`src/rtl/cpu_pkg.sv`:
```
// Shared encodings for the micro-coded CPU control path: opcodes, step indices,
// sequencer states and the control-word layout.
package cpu_pkg;

    localparam logic [3:0] OP_NOP = 4'h0;
    localparam logic [3:0] OP_LDA = 4'h1;
    localparam logic [3:0] OP_ADD = 4'h2;
    localparam logic [3:0] OP_SUB = 4'h3;
    localparam logic [3:0] OP_STA = 4'h4;
    localparam logic [3:0] OP_LDI = 4'h5;
    localparam logic [3:0] OP_JMP = 4'h6;
    localparam logic [3:0] OP_JC  = 4'h7;
    localparam logic [3:0] OP_JZ  = 4'h8;
    localparam logic [3:0] OP_OUT = 4'hE;
    localparam logic [3:0] OP_HLT = 4'hF;

    localparam logic [2:0] STEP_T0      = 3'd0;
    localparam logic [2:0] STEP_T1      = 3'd1;
    localparam logic [2:0] STEP_T2      = 3'd2;
    localparam logic [2:0] STEP_T3      = 3'd3;
    localparam logic [2:0] STEP_T4      = 3'd4;
    localparam logic [2:0] STEP_INVALID = 3'd7;

    localparam logic [1:0] ST_RUN_ENC  = 2'b01;
    localparam logic [1:0] ST_HALT_ENC = 2'b10;

    typedef enum logic [1:0] {
        S_RUN  = ST_RUN_ENC,
        S_HALT = ST_HALT_ENC
    } state_e;

    typedef struct packed {
        logic pc_enable;
        logic mem_enable;
        logic ir_enable;
        logic a_enable;
        logic alu_enable;
        logic mar_latch;
        logic mem_latch;
        logic ir_latch;
        logic a_latch;
        logic b_latch;
        logic out_latch;
        logic pc_latch;
        logic flags_latch;
        logic pc_increment;
        logic alu_subtract;
    } ctrl_t;

    // Final micro-step of each opcode; undefined opcodes behave like NOP.
    function automatic logic [2:0] last_step(input logic [3:0] op);
        case (op)
            OP_LDA, OP_STA: last_step = STEP_T3;
            OP_ADD, OP_SUB: last_step = STEP_T4;
            default:        last_step = STEP_T2;
        endcase
    endfunction

endpackage

```
`src/rtl/control_rom.sv`:
```
// Combinational decode of (state, step, opcode, flags, run) into the control word.
module control_rom
    import cpu_pkg::*;
(
    input  state_e     state_i,
    input  logic [2:0] step_i,
    input  logic [3:0] opcode_i,
    input  logic       flag_carry_i,
    input  logic       flag_zero_i,
    input  logic       run_i,
    output ctrl_t      ctrl_o
);

    always_comb begin
        ctrl_o = '0;
        if (state_i == S_RUN) begin
            case (step_i)
                STEP_T0: begin
                    if (run_i) begin
                        ctrl_o.pc_enable = 1'b1;
                        ctrl_o.mar_latch = 1'b1;
                    end
                end
                STEP_T1: begin
                    ctrl_o.mem_enable   = 1'b1;
                    ctrl_o.ir_latch     = 1'b1;
                    ctrl_o.pc_increment = 1'b1;
                end
                STEP_T2: begin
                    case (opcode_i)
                        OP_LDA, OP_ADD, OP_SUB, OP_STA: begin
                            ctrl_o.ir_enable = 1'b1;
                            ctrl_o.mar_latch = 1'b1;
                        end
                        OP_LDI: begin
                            ctrl_o.ir_enable = 1'b1;
                            ctrl_o.a_latch   = 1'b1;
                        end
                        OP_JMP: begin
                            ctrl_o.ir_enable = 1'b1;
                            ctrl_o.pc_latch  = 1'b1;
                        end
                        OP_JC: begin
                            ctrl_o.ir_enable = flag_carry_i;
                            ctrl_o.pc_latch  = flag_carry_i;
                        end
                        OP_JZ: begin
                            ctrl_o.ir_enable = flag_zero_i;
                            ctrl_o.pc_latch  = flag_zero_i;
                        end
                        OP_OUT: begin
                            ctrl_o.a_enable  = 1'b1;
                            ctrl_o.out_latch = 1'b1;
                        end
                        default: ;
                    endcase
                end
                STEP_T3: begin
                    case (opcode_i)
                        OP_LDA: begin
                            ctrl_o.mem_enable = 1'b1;
                            ctrl_o.a_latch    = 1'b1;
                        end
                        OP_ADD, OP_SUB: begin
                            ctrl_o.mem_enable = 1'b1;
                            ctrl_o.b_latch    = 1'b1;
                        end
                        OP_STA: begin
                            ctrl_o.a_enable  = 1'b1;
                            ctrl_o.mem_latch = 1'b1;
                        end
                        default: ;
                    endcase
                end
                STEP_T4: begin
                    if (opcode_i == OP_ADD || opcode_i == OP_SUB) begin
                        ctrl_o.alu_enable   = 1'b1;
                        ctrl_o.a_latch      = 1'b1;
                        ctrl_o.flags_latch  = 1'b1;
                        ctrl_o.alu_subtract = (opcode_i == OP_SUB);
                    end
                end
                default: ;
            endcase
        end
    end

endmodule

```
`src/rtl/control_sequencer.sv`:
```
// Step counter and RUN/HALT state for the CPU control path; decode lives in control_rom.
module control_sequencer
    import cpu_pkg::*;
#(
    parameter int unsigned STEP_WIDTH = 3
) (
    input  logic                  clk,
    input  logic                  reset,
    input  logic                  run,
    input  logic [3:0]            opcode,
    input  logic                  flag_carry,
    input  logic                  flag_zero,
    output logic                  pc_enable,
    output logic                  mem_enable,
    output logic                  ir_enable,
    output logic                  a_enable,
    output logic                  alu_enable,
    output logic                  mar_latch,
    output logic                  mem_latch,
    output logic                  ir_latch,
    output logic                  a_latch,
    output logic                  b_latch,
    output logic                  out_latch,
    output logic                  pc_latch,
    output logic                  flags_latch,
    output logic                  pc_increment,
    output logic                  alu_subtract,
    output logic                  halted,
    output logic [STEP_WIDTH-1:0] step
);

    state_e                state_q, state_d;
    logic [STEP_WIDTH-1:0] step_q, step_d;
    logic [2:0]            step_idx;
    ctrl_t                 rom_ctrl;
    ctrl_t                 ctrl;

    // Out-of-range counts decode as an invalid index so the ROM emits nothing.
    assign step_idx = (step_q > STEP_WIDTH'(STEP_T4)) ? STEP_INVALID : step_q[2:0];

    always_comb begin
        state_d = state_q;
        step_d  = step_q;
        case (state_q)
            S_RUN: begin
                case (step_idx)
                    STEP_T0: step_d = run ? STEP_WIDTH'(STEP_T1) : '0;
                    STEP_T1: step_d = STEP_WIDTH'(STEP_T2);
                    STEP_T2: begin
                        if (opcode == OP_HLT) begin
                            state_d = S_HALT;
                            step_d  = '0;
                        end else if (last_step(opcode) == STEP_T2) begin
                            step_d = '0;
                        end else begin
                            step_d = STEP_WIDTH'(STEP_T3);
                        end
                    end
                    STEP_T3: step_d = (last_step(opcode) == STEP_T3) ? '0 : STEP_WIDTH'(STEP_T4);
                    default: step_d = '0;
                endcase
            end
            S_HALT: step_d = '0;
            default: begin
                state_d = S_RUN;
                step_d  = '0;
            end
        endcase
    end

    always_ff @(posedge clk or posedge reset) begin
        if (reset) begin
            state_q <= S_RUN;
            step_q  <= '0;
        end else begin
            state_q <= state_d;
            step_q  <= step_d;
        end
    end

    control_rom u_rom (
        .state_i      (state_q),
        .step_i       (step_idx),
        .opcode_i     (opcode),
        .flag_carry_i (flag_carry),
        .flag_zero_i  (flag_zero),
        .run_i        (run),
        .ctrl_o       (rom_ctrl)
    );

    // T0 decode is combinational in run, so reset must mask it directly.
    assign ctrl = reset ? ctrl_t'('0) : rom_ctrl;

    assign pc_enable    = ctrl.pc_enable;
    assign mem_enable   = ctrl.mem_enable;
    assign ir_enable    = ctrl.ir_enable;
    assign a_enable     = ctrl.a_enable;
    assign alu_enable   = ctrl.alu_enable;
    assign mar_latch    = ctrl.mar_latch;
    assign mem_latch    = ctrl.mem_latch;
    assign ir_latch     = ctrl.ir_latch;
    assign a_latch      = ctrl.a_latch;
    assign b_latch      = ctrl.b_latch;
    assign out_latch    = ctrl.out_latch;
    assign pc_latch     = ctrl.pc_latch;
    assign flags_latch  = ctrl.flags_latch;
    assign pc_increment = ctrl.pc_increment;
    assign alu_subtract = ctrl.alu_subtract;
    assign halted       = (state_q == S_HALT) && !reset;
    assign step         = step_q;

endmodule
```
`config.mk`:
```
export PLATFORM = ihp-sg13g2
export DESIGN_NAME = control_sequencer
export DESIGN_NICKNAME = d
export VERILOG_FILES = /design/src/rtl/cpu_pkg.sv /design/src/rtl/control_rom.sv /design/src/rtl/control_sequencer.sv
export SDC_FILE = /design/constraint.sdc
export NUM_CORES = 1
export LEC_CHECK = 0
export BUFFER_PORTS_ARGS = -buffer_cell sg13g2_buf_2
export CORE_AREA = 18 18 81 84
export DETAILED_ROUTE_END_ITERATION = 10
export DIE_AREA = 0 0 99 102
export PLACE_DENSITY = 0.53
export REMOVE_ABC_BUFFERS = 1
export SLEW_MARGIN = 20
export SYNTH_ARGS = -nofsm -noshare
export SYNTH_HDL_FRONTEND = slang
export SYNTH_HIERARCHICAL = 1
export SYNTH_SLANG_ARGS = --single-unit
export TNS_END_PERCENT = 30
```
`constraint.sdc`:
```
create_clock -name clk -period 1.9 [get_ports clk]
set_input_delay 0 -clock clk [delete_from_list [all_inputs] [get_ports clk]]
set_output_delay 0 -clock clk [all_outputs]
set_load 0.01 [all_outputs]
```
### Word-level counts from Yosys, hierarchy flattened

Index checks and enable logic that the tools add are counted.

* word-level logic and storage cells: 76
* register bits: 5
* input port bits: 9

* reduce and logical (&&, ||, !) cells: 10
* order comparisons: 1
* eq/ne operators: 20
* muxes and demuxes: 42
* bitwise logic cells: 1

Operator list (count)
* 15-bit 2-to-1 mux: 2
* 3-bit 2-to-1 mux: 8
* 1-bit 2-to-1 mux: 18
* 4-bit by 3-bit equality test with 1-bit output, second input constant: 4
* 3-bit by 2-bit equality test with 1-bit output, second input constant: 4
* 4-bit equality test, second input constant: 3
* 3-bit one-hot mux with 4 select lines: 1
* 2-bit 2-to-1 mux: 5
* 1-bit one-hot mux with 3 select lines: 3
* 4-bit by 2-bit equality test with 1-bit output, second input constant: 2
* 1-bit one-hot mux with 2 select lines: 3
* 3-bit one-hot mux with 2 select lines: 1
* 6-bit OR reduction: 1
* 4-bit by 1-bit equality test with 1-bit output, second input constant: 1
* 2-bit inequality test, second input constant: 2
* 2-bit one-hot mux with 2 select lines: 1
* 2-bit OR reduction: 2
* 4-bit OR reduction: 1
* 3-bit by 1-bit equality test with 1-bit output, second input constant: 1
* 3-bit equality test, second input constant: 1
* 3-bit > comparator, second input constant: 1
* 3-bit zero test: 1
* 3-bit AND reduction: 1
* 3-bit OR reduction: 1
* other kinds (6): 6

### Depth between registers and ports, before layout

Gate-level depths: netlist of the first run.

* depth after elaboration: 11
* gate-level depth with buffers: 6
* gate-level depth less buffers: 5

### Cells and area by module

Netlist of the first run, hierarchy kept.

By module, submodules not included
* control_sequencer: cells an instance 48, area an instance 656.8 um^2, times used 1
* control_rom: cells an instance 48, area an instance 460.9 um^2, times used 1

### Least setup slack after synthesis of the first run

No wires, ideal clock.

* path type: flip-flop to output port
* start: reg step_q[2], in the netlist step[2]
* end: out ir_enable
* stages on the path, launching flop included: 6
* buffers on the path: 0
* arrival time: 0.961 ns
* setup slack: 0.939 ns
* cells stage by stage: dfrbpq_1 a21o_1 nor2b_2 nand3b_1 nor4_1 nor2b_1

RTL lines
* start: declaration: RTL line control_sequencer.sv:33 `logic [STEP_WIDTH-1:0] step_q, step_d;`
* start signal: assignment: RTL line control_sequencer.sv:77 `step_q <= step_d;`
* end: declaration: RTL line control_sequencer.sv:15 `output logic ir_enable,`

==> metrics, run 1 <==
status=completed; Logic pwr share=between 15 and 20%; vias=between 600 and 700; post-route design area=1400 um2; hpwl dp=2270 um; Setup violations, final=0; Port Buffers=27; area of the die=roughly 10000 um2; ant diodes=0; H-tree depth=1; vias in the first global route=742; critical path class=flop to output pin; Placed Area=around 1400 um2; Placer Congestion=0.470; fin. max-slew vios=0; die width=99 um; initial antenna violation count=0; CP Launch Type=flop; Syn Inst Count=between 90 and 100; leakage=0.163 uW; Reg clk slew, reported paths=roughly 30 ps; WP data required=1900 ps; Setup Skew=1.85 ps; fillers=between 200 and 300; Area Overhead vs Synth=25.2%; Worst slew margin=90.6%; top_reg_cell synth=dfrbpq_1; CTS root buf=buf_2; Setup Buffers After CTS=0; Die Height=102 um; Fmax achieved=about 770 MHz; Inserted Clock Buffers=3; Seq cells post-synth=5; WL final=~2700 um; max-fanout violation count=0; Placed Cells=around 120; FF+latch area=around 240 um2; Final Critical Period=around 1300 ps; Post-CTS Hold Fix Bufs=0; worst path cell trace=a21o_1 > nor2b_2 > nand3b_1 > nor4_1 > nor2b_1 > buf_2; Max FO, Critical Path=8; Flop pwr share=59.7%; tap cells=0; total of max-cap violations=0; Final Hold Fails=0; Final ANT Viol Nets=0; Worst Max-Slew Pin Slew=around 240 ps; worst min-delay path class=input port to flop; setup TNS=0 ps; Synth cell types=26; Skew-Pair Late Insertion Delay=approximately 140 ps; total gr overflow=0; clock power share=24.9%; largest net degree at the start of global routing=9; Max IR drop VDD=248 uV; Pint=183 uW; initial DRC count=33; TritonRoute pass-1 iters=4; vias per cell=5.45; post-route clock period utilization=about 69%; site row count=17; All-Layer GR Usage=4.01%; ranking of synthesized cells by area=dfrbpq_1 22%, nor2b_1 14%, o21ai_1 5.7%; CP max-delay cell=dfrbpq_1; syn avg cell area=11.6 um2; PwrDens=163 nW/um2; Post-Layout Cell Count=128; wire length on Metal2=~1600 um; DRC=0; fraction of layout cells with a size suffix above 1=27.3%; Synth Warn #=4; multi-input logic area=a little under 800 um2; register area share after synthesis=about 22%; first-pass GRT wire length=4560 um; TritonCTS Sinks=5; Metal3 routed WL=1030 um; Longest Clk Path Bufs=2; Synth top area share=approximately 22%; Worst Path Arrival=1300 ps; leading area contributor after synthesis=dfrbpq_1; RSZ-0062 raised after global routing=no; total power=between 200 and 250 uW; endpoint type of the worst setup path=output pin; Worst path max stage delay=280 ps; Post-layout nets=~140; routed len/inst=between 20 and 25 um; final hold slack=approximately 54 ps; initial core utilization=27.9%; Net Switching=45.0 uW; Ports=28; post-CTS sizing=0; core area=4010 um2; CTS tree=done; Metal4 wire len=17 um; Switching Fraction=between 10% and 20%; Synth Cell Area=1120 um2
==> kinds of logic after synthesis <==
group	after synthesis	share of synthesized area [%]
and+or+nand+nor	61	53.2
AOI/OAI and AO/OA	13	11.5
buffers and inverters	13	7.47
DFF	5	21.9
xor gates and xnor gates	2	2.60
muxes	2	3.25
==> area by class of cell <==
class / count / area share (%)
multi-input cells: 78 / 56.4
flip-flops and latches: 5 / 17.5
clock inverters: 1 / 0.389
clock buffers: 3 / 1.95
repair buffers: 33 / 20.6
inverters: 8 / 3.11
==> final timing paths <==
path / end / cells past startpoint / slack, ps / from
max in group asynchronous: state_q[0]$_DFFE_PP1P_ / 2 / 1690 / reset
hold / removal: step[0]$_DFF_PP0_ / 3 / 50 / run
setup / recovery: ir_enable / 6 / 600 / step[2]$_DFF_PP0_
hold reg to reg: step[2]$_DFF_PP0_ / 2 / 360 / step[0]$_DFF_PP0_
setup reg to reg: step[1]$_DFF_PP0_ / 3 / 1180 / step[0]$_DFF_PP0_
min in group asynchronous: step[2]$_DFF_PP0_ / 2 / 180 / reset
==> cell usage in the layout, fill, tap and decap left out, types with 3 or more instances in the layout <==
cell type,n
a21o_1,3
a21oi_1,3
and2_1,4
buf_1,6
buf_2,30
dfrbpq_1,5
inv_1,9
nand2_1,5
nand2b_1,4
nand4_1,5
nor2_1,6
nor2b_1,17
nor3_1,6
o21ai_1,7
==> per-layer routing <==
metal	vias up	global-route usage, %	share of wire (%)
Metal5	-	0	0
Metal4	0	0	0.63
Metal3	6	5.57	38
Metal2	301	11.0	61
Metal1	390	-	-
==> cells in the mapped netlist (3+ instances only) <==
master	n
nand4_1	5
nor3_1	6
dfrbpq_1	5
o21ai_1	7
buf_1	3
nand2b_1	4
inv_1	8
a21o_1	3
a21oi_1	3
nor2b_1	17
nor2_1	6
and2_1	4
nand2_1	5
==> state kept, by name (all words and copies together), names as in the netlist <==
name and flops:
step 3, state_q 2
==> power by group through the flow <==
stage	Sequential, uW	Clock, uW	Combinational (uW)
final	136	56.7	35.2
after global routing	136	64.7	39.4
after CTS	136	58.2	35.0
after detailed placement	137	0	34.9
after global placement	137	0	34.4
after floorplan	137	0	14.2
==> worst max-delay path, delay by kind of cell (launching register included) <==
| kind | cells | cell delay (ps) |
|---|---|---|
| buffers and inverters | 1 | 100 |
| and+or+nand+nor | 4 | 600 |
| AOI/OAI and AO/OA | 1 | 190 |
| DFF | 1 | 280 |
==> per-stage QoR <==
stage,worst slack [ps],utilization (%)
after floorplan,906,-
after global placement,775,34.1
after detailed placement,750,34.1
after CTS,578,34.9
after global routing,449,34.9
final,596,34.9
(Power assumes the default switching activity.)
==> run 2, diff against run 1 <==
==> constraint.sdc (replaced) <==
create_clock -name clk -period 1.2 [get_ports clk]
set_input_delay 0 -clock clk [delete_from_list [all_inputs] [get_ports clk]]
set_output_delay 0 -clock clk [all_outputs]
set_load 0.01 [all_outputs]
==> metrics, run 2 (synthesized netlist as in run 1, its figures left out) <==
Max IR drop VDD=589 uV (was 248 uV); Worst path max stage delay=200 ps (was 280 ps); vias per cell=5.54 (was 5.45); initial core utilization=27.9% (unchanged); PwrDens=246 nW/um2 (was 163 nW/um2); total of max-cap violations=0 (unchanged); clock power share=25.9% (was 24.9%); Logic pwr share=15.4% (about the same); Metal4 wire len=26 um (was 17 um); Worst Path Arrival=1130 ps (was 1300 ps); Post-layout nets=145 (was 138); Port Buffers=27 (unchanged); wire length on Metal2=1770 um (was 1640 um); Final Hold Fails=0 (unchanged); Placer Congestion=0.471 (was 0.470); CP Launch Type=flop (unchanged); Final Critical Period=1130 ps; hpwl dp=2250 um (was 2270 um); Worst setup startpoint=step[0]$_DFF_PP0_ (was step[2]$_DFF_PP0_); Ports=28 (unchanged); routed len/inst=21.1 um (was 21.0 um); Metal3 routed WL=1050 um (was 1030 um); critical path class=flop to output pin (unchanged); TritonCTS Sinks=5 (unchanged); initial antenna violation count=0 (unchanged); Reg clk slew, reported paths=40 ps (was 30 ps); final hold slack=45.9 ps (was 54.0 ps); TritonRoute pass-1 iters=4 (unchanged); initial DRC count=31 (was 33); first-pass GRT wire length=4590 um (was 4560 um); Worst Max-Slew Pin Slew=217 ps (was 235 ps); post-route clock period utilization=93.8%; Crit path buffers/inverters=2 (was 1); site row count=17 (unchanged); commonest non-fill, non-tap cells in the layout=32 x buf_2, 16 x nor2b_1, 10 x buf_1, 9 x inv_1, 7 x o21ai_1 (was 30 x buf_2, 17 x nor2b_1, 9 x inv_1, 7 x o21ai_1); Post-CTS Hold Fix Bufs=0 (unchanged); Skew-Pair Late Insertion Delay=140 ps (about the same); Max FO, Critical Path=4 (was 8); status=completed (unchanged); reg2reg start=step[0]$_DFF_PP0_ (unchanged); max-fanout violation count=0 (unchanged); Net Switching=76.6 uW (was 45.0 uW); WL final=2860 um (was 2690 um); Inserted Clock Buffers=3 (unchanged); fraction of layout cells with a size suffix above 1=34.1% (was 27.3%); CTS tree=done (unchanged); largest net degree at the start of global routing=9 (unchanged); fin. max-slew vios=0 (unchanged); total gr overflow=0 (unchanged); CP delay by family, top=simple AND/OR/NAND/NOR gates (unchanged); WP data required=1200 ps (was 1900 ps); die width=99 um (unchanged); Setup Skew=1.68 ps (was 1.85 ps); Switching Fraction=20.9% (was 19.7%); Final ANT Viol Nets=0 (unchanged); Area Overhead vs Synth=33.6% (was 25.2%); core area=4010 um2 (unchanged); Worst slew margin=91.4% (was 90.6%); worst path cell trace=a21o_1 > nor2b_2 > nand3b_1 > buf_4 > nor4_2 > nor2b_1 > buf_2 (was a21o_1 > nor2b_2 > nand3b_1 > nor4_1 > nor2b_1 > buf_2); RSZ-0062 raised after global routing=yes (was no); number of flip-flops in the largest register=3 (unchanged); min-delay src=run (unchanged); Setup violations, final=0 (unchanged); All-Layer GR Usage=4.04% (was 4.01%); commonest non-fill, non-tap cell in the layout=buf_2 (unchanged); vias in the first global route=743 (was 742); H-tree depth=1 (unchanged); Die Height=102 um (unchanged); Longest Clk Path Bufs=2 (unchanged); fillers=292 (was 297); worst min-delay path class=input port to flop (unchanged); area of the die=10100 um2 (unchanged); tap cells=0 (unchanged); Pint=290 uW (was 183 uW); vias=748 (was 697); ant diodes=0 (unchanged); endpoint type of the worst setup path=output pin (unchanged); DRC=0 (unchanged); leakage=0.158 uW (was 0.163 uW); Fmax achieved=around 890 MHz; CP max-delay cell=dfrbpq_2 (was dfrbpq_1); Flop pwr share=58.8% (was 59.7%); total power=367 uW (was 228 uW); CTS root buf=buf_2 (unchanged); top sig layer=Metal4 (unchanged)
## run 2: cell count changes in the layout (fill, tap and decap cells not counted), sizes merged
cell  change
buf       +7
## run 2: worst paths after layout
kind | depth (start not counted) | slack [ps] | end
hold / removal | 3 | 50 | step[0]$_DFF_PP0_
setup / recovery | 7 | 70 | ir_enable
min in group asynchronous | 3 | 340 | step[2]$_DFF_PP0_
max in group asynchronous | 3 | 840 | state_q[0]$_DFFE_PP1P_
hold reg to reg | 2 | 330 | step[2]$_DFF_PP0_
setup reg to reg | 4 | 420 | step[0]$_DFF_PP0_
## run 2: layout make-up
cell class | instances | area [um2] | area share (%)
multi-input cells | 78 | 816 | 54.7
repair buffers | 40 | 350 | 23.5
flip-flops and latches | 5 | 250 | 16.8
inverters | 8 | 43.5 | 2.92
clock buffers | 3 | 27.2 | 1.82
clock inverters | 1 | 5.44 | 0.365
## run 2: metal layers
metal | track usage (%) | vias up
Metal5 | 0 | -
Metal4 | 0.0470 | 0
Metal3 | 5.39 | 10
Metal2 | 11.3 | 334
Metal1 | - | 404
## run 2: worst register-to-register path: stages, from the launching register on
cell	delay, ps
dfrbpq_2	200
buf_1	90
nor4_2	140
nand4_1	160
o21ai_1	70
## run 2: what timing repair did
| action | CTS | global route |
|---|---|---|
| resized for setup | 4 | 5 |
| setup endpoints to repair | 4 | 7 |
| setup buffers | 1 | 5 |
| pin swaps | 0 | 2 |
## run 2: stage by stage
step	area (um2)	setup TNS (ps)	worst slack, ps	util (%)	instances
6_report	1490	0	74.5	37.2	135
5_1_grt	1490	-123	-41.2	37.2	135
4_1_cts	1420	0	17.4	35.5	130
3_5_place_dp	1380	0	109	34.3	125
3_3_place_gp	1380	0	132	34.3	125
2_1_floorplan	1080	0	206	-	91
## run 2: power by group through the flow
stage | sequential (uW) | combinational, uW | clock (uW)
6_report | 216 | 56.5 | 95.0
5_1_grt | 215 | 63.1 | 107
4_1_cts | 216 | 55.1 | 96.6
3_5_place_dp | 218 | 54.7 | 0
3_3_place_gp | 218 | 54.5 | 0
2_1_floorplan | 218 | 22.4 | 0
==> run 3, diff against run 2 <==
==> constraint.sdc (replaced) <==
create_clock -name clk -period 1.2 [get_ports clk]
set_input_delay 0 -clock clk [delete_from_list [all_inputs] [get_ports clk]]
set_output_delay 0 -clock clk [all_outputs]
set_load 0.1 [all_outputs]
==> metrics, run 3 (synthesized netlist as in run 1, its figures left out) <==
status=completed (unchanged); CP delay by family, top=simple AND/OR/NAND/NOR gates (unchanged); final hold slack=46.2 ps (was 45.9 ps); total power=374 uW (was 367 uW); hpwl dp=2420 um (was 2250 um); leakage=0.149 uW (was 0.158 uW); Max FO, Critical Path=4 (unchanged); Final Hold Fails=0 (unchanged); Fmax achieved=841 MHz (was 888 MHz); Metal4 wire len=105 um (was 26 um); total gr overflow=0 (unchanged); Placer Congestion=0.471 (about the same); Worst Path Arrival=1190 ps (was 1130 ps); Metal3 routed WL=1080 um (was 1050 um); top sig layer=Metal4 (unchanged); ant diodes=0 (unchanged); site row count=17 (unchanged); CP max-delay cell=dfrbpq_2 (unchanged); number of flip-flops in the largest register=3 (unchanged); initial antenna violation count=0 (unchanged); core area=4010 um2 (unchanged); worst setup margin=10.7 ps (was 74.5 ps); fraction of layout cells with a size suffix above 1=42.6% (was 34.1%); WP data required=1200 ps (about the same); Post-CTS Hold Fix Bufs=0 (unchanged); CP Launch Type=flop (unchanged); area of the die=10100 um2 (unchanged); Reg clk slew, reported paths=30 ps (was 40 ps); initial DRC count=51 (was 31); initial core utilization=27.9% (unchanged); R2R Setup Slk=390 ps (was 420 ps); Area Overhead vs Synth=69.8% (was 33.6%); max-fanout violation count=0 (unchanged); All-Layer GR Usage=4.33% (was 4.04%); worst min-delay path class=input port to flop (unchanged); Worst slew margin=90.6% (was 91.4%); WL final=3110 um (was 2860 um); Worst path max stage delay=190 ps (was 200 ps); Worst Max-Slew Pin Slew=236 ps (was 217 ps); Ports=28 (unchanged); Die Height=102 um (unchanged); post-route clock period utilization=99.1% (was 93.8%); H-tree depth=1 (unchanged); Max IR drop VDD=304 uV (was 589 uV); Final ANT Viol Nets=0 (unchanged); PwrDens=197 nW/um2 (was 246 nW/um2); fin. max-slew vios=0 (unchanged); CTS root buf=buf_2 (unchanged); worst path cell trace=a21o_1 > nor2b_2 > nand3_1 > nor3_1 > nor2b_2 > buf_16 (was a21o_1 > nor2b_2 > nand3b_1 > buf_4 > nor4_2 > nor2b_1 > buf_2); wire length on Metal2=1930 um (was 1770 um); critical path class=flop to output pin (unchanged); post-layout util=47.3% (was 37.2%); total of max-cap violations=0 (unchanged); endpoint type of the worst setup path=output pin (unchanged); commonest non-fill, non-tap cells in the layout=16 x buf_2, 12 x nor2b_2, 12 x buf_1, 9 x inv_1 (was 32 x buf_2, 16 x nor2b_1, 10 x buf_1, 9 x inv_1, 7 x o21ai_1); DRC=0 (unchanged); first-pass GRT wire length=4850 um (was 4590 um); commonest non-fill, non-tap cell in the layout=buf_2 (unchanged); vias=749 (was 748); Port Buffers=27 (unchanged); Setup violations, final=0 (unchanged); vias per cell=5.51 (was 5.54); Final Critical Period=1190 ps (was 1130 ps); Post-layout nets=146 (was 145); Crit path top cell by count=nor2b_2; largest net degree at the start of global routing=9 (unchanged); Longest Clk Path Bufs=2 (unchanged); CTS tree=done (unchanged); Setup Skew=2.08 ps (was 1.68 ps); tap cells=0 (unchanged); Skew-Pair Late Insertion Delay=140 ps (about the same); TritonCTS Sinks=5 (unchanged); vias in the first global route=760 (was 743); Inserted Clock Buffers=3 (unchanged); TritonRoute pass-1 iters=4 (unchanged); Crit path buffers/inverters=1 (was 2); die width=99 um (unchanged); RSZ-0062 raised after global routing=yes (unchanged); pre-CTS setup slack=48.0 ps (was 109 ps); routed len/inst=22.9 um (was 21.1 um)
run 3: changes by cell type in the layout (fill, tap and decap cells not counted), sizes merged:
| cell | before | now |
|---|---|---|
| buf | 43 | 44 |
run 3: report_power, final:
group          internal, uW  switching, uW  total, uW
sequential              216              0        216
clock                  51.5           41.5       93.0
combinational          22.9           41.4       64.4
run 3: cell type report:
type | count | area, um2
multi-input combinational | 78 | 862
timing repair buffer | 41 | 708
clock buffer | 3 | 27.2
fill | 256 | 2110
clock inverter | 1 | 5.44
inverter | 8 | 43.5
sequential | 5 | 252
run 3: final timing paths:
path,startpoint,endpoint,cells past startpoint
setup / recovery,step[0]$_DFF_PP0_,mem_latch,6
hold / removal,run,step[0]$_DFF_PP0_,3
setup reg to reg,step[0]$_DFF_PP0_,step[1]$_DFF_PP0_,4
hold reg to reg,state_q[0]$_DFFE_PP1P_,state_q[1]$_DFFE_PP0P_,2
max in group asynchronous,reset,step[1]$_DFF_PP0_,3
min in group asynchronous,reset,state_q[0]$_DFFE_PP1P_,3
run 3: per-layer routing:
layer   global-route usage [%]  up-vias
Metal5                       0        -
Metal4                       0        0
Metal3                    5.72       23
Metal2                    12.3      319
Metal1                       -      407
run 3: per-stage QoR:
step,area [um2],TNS [ps],instances
2_1_floorplan,1080,-7910,91
3_3_place_gp,1680,0,130
3_5_place_dp,1680,0,130
4_1_cts,1790,0,136
5_1_grt,1900,-503,136
6_report,1900,0,136
run 3: what timing repair did:
action,in CTS,in global routing
setup endpoints to repair,11,15
setup buffers,2,0
pin swaps,1,6
gates resized for setup,14,20
run 3: worst register-to-register path, delay by kind of cell, from the launching register on:
family | cells | stage delay [ps]
simple gates | 2 | 340
flops | 1 | 190
buf+inv | 1 | 100
compound gates | 1 | 60
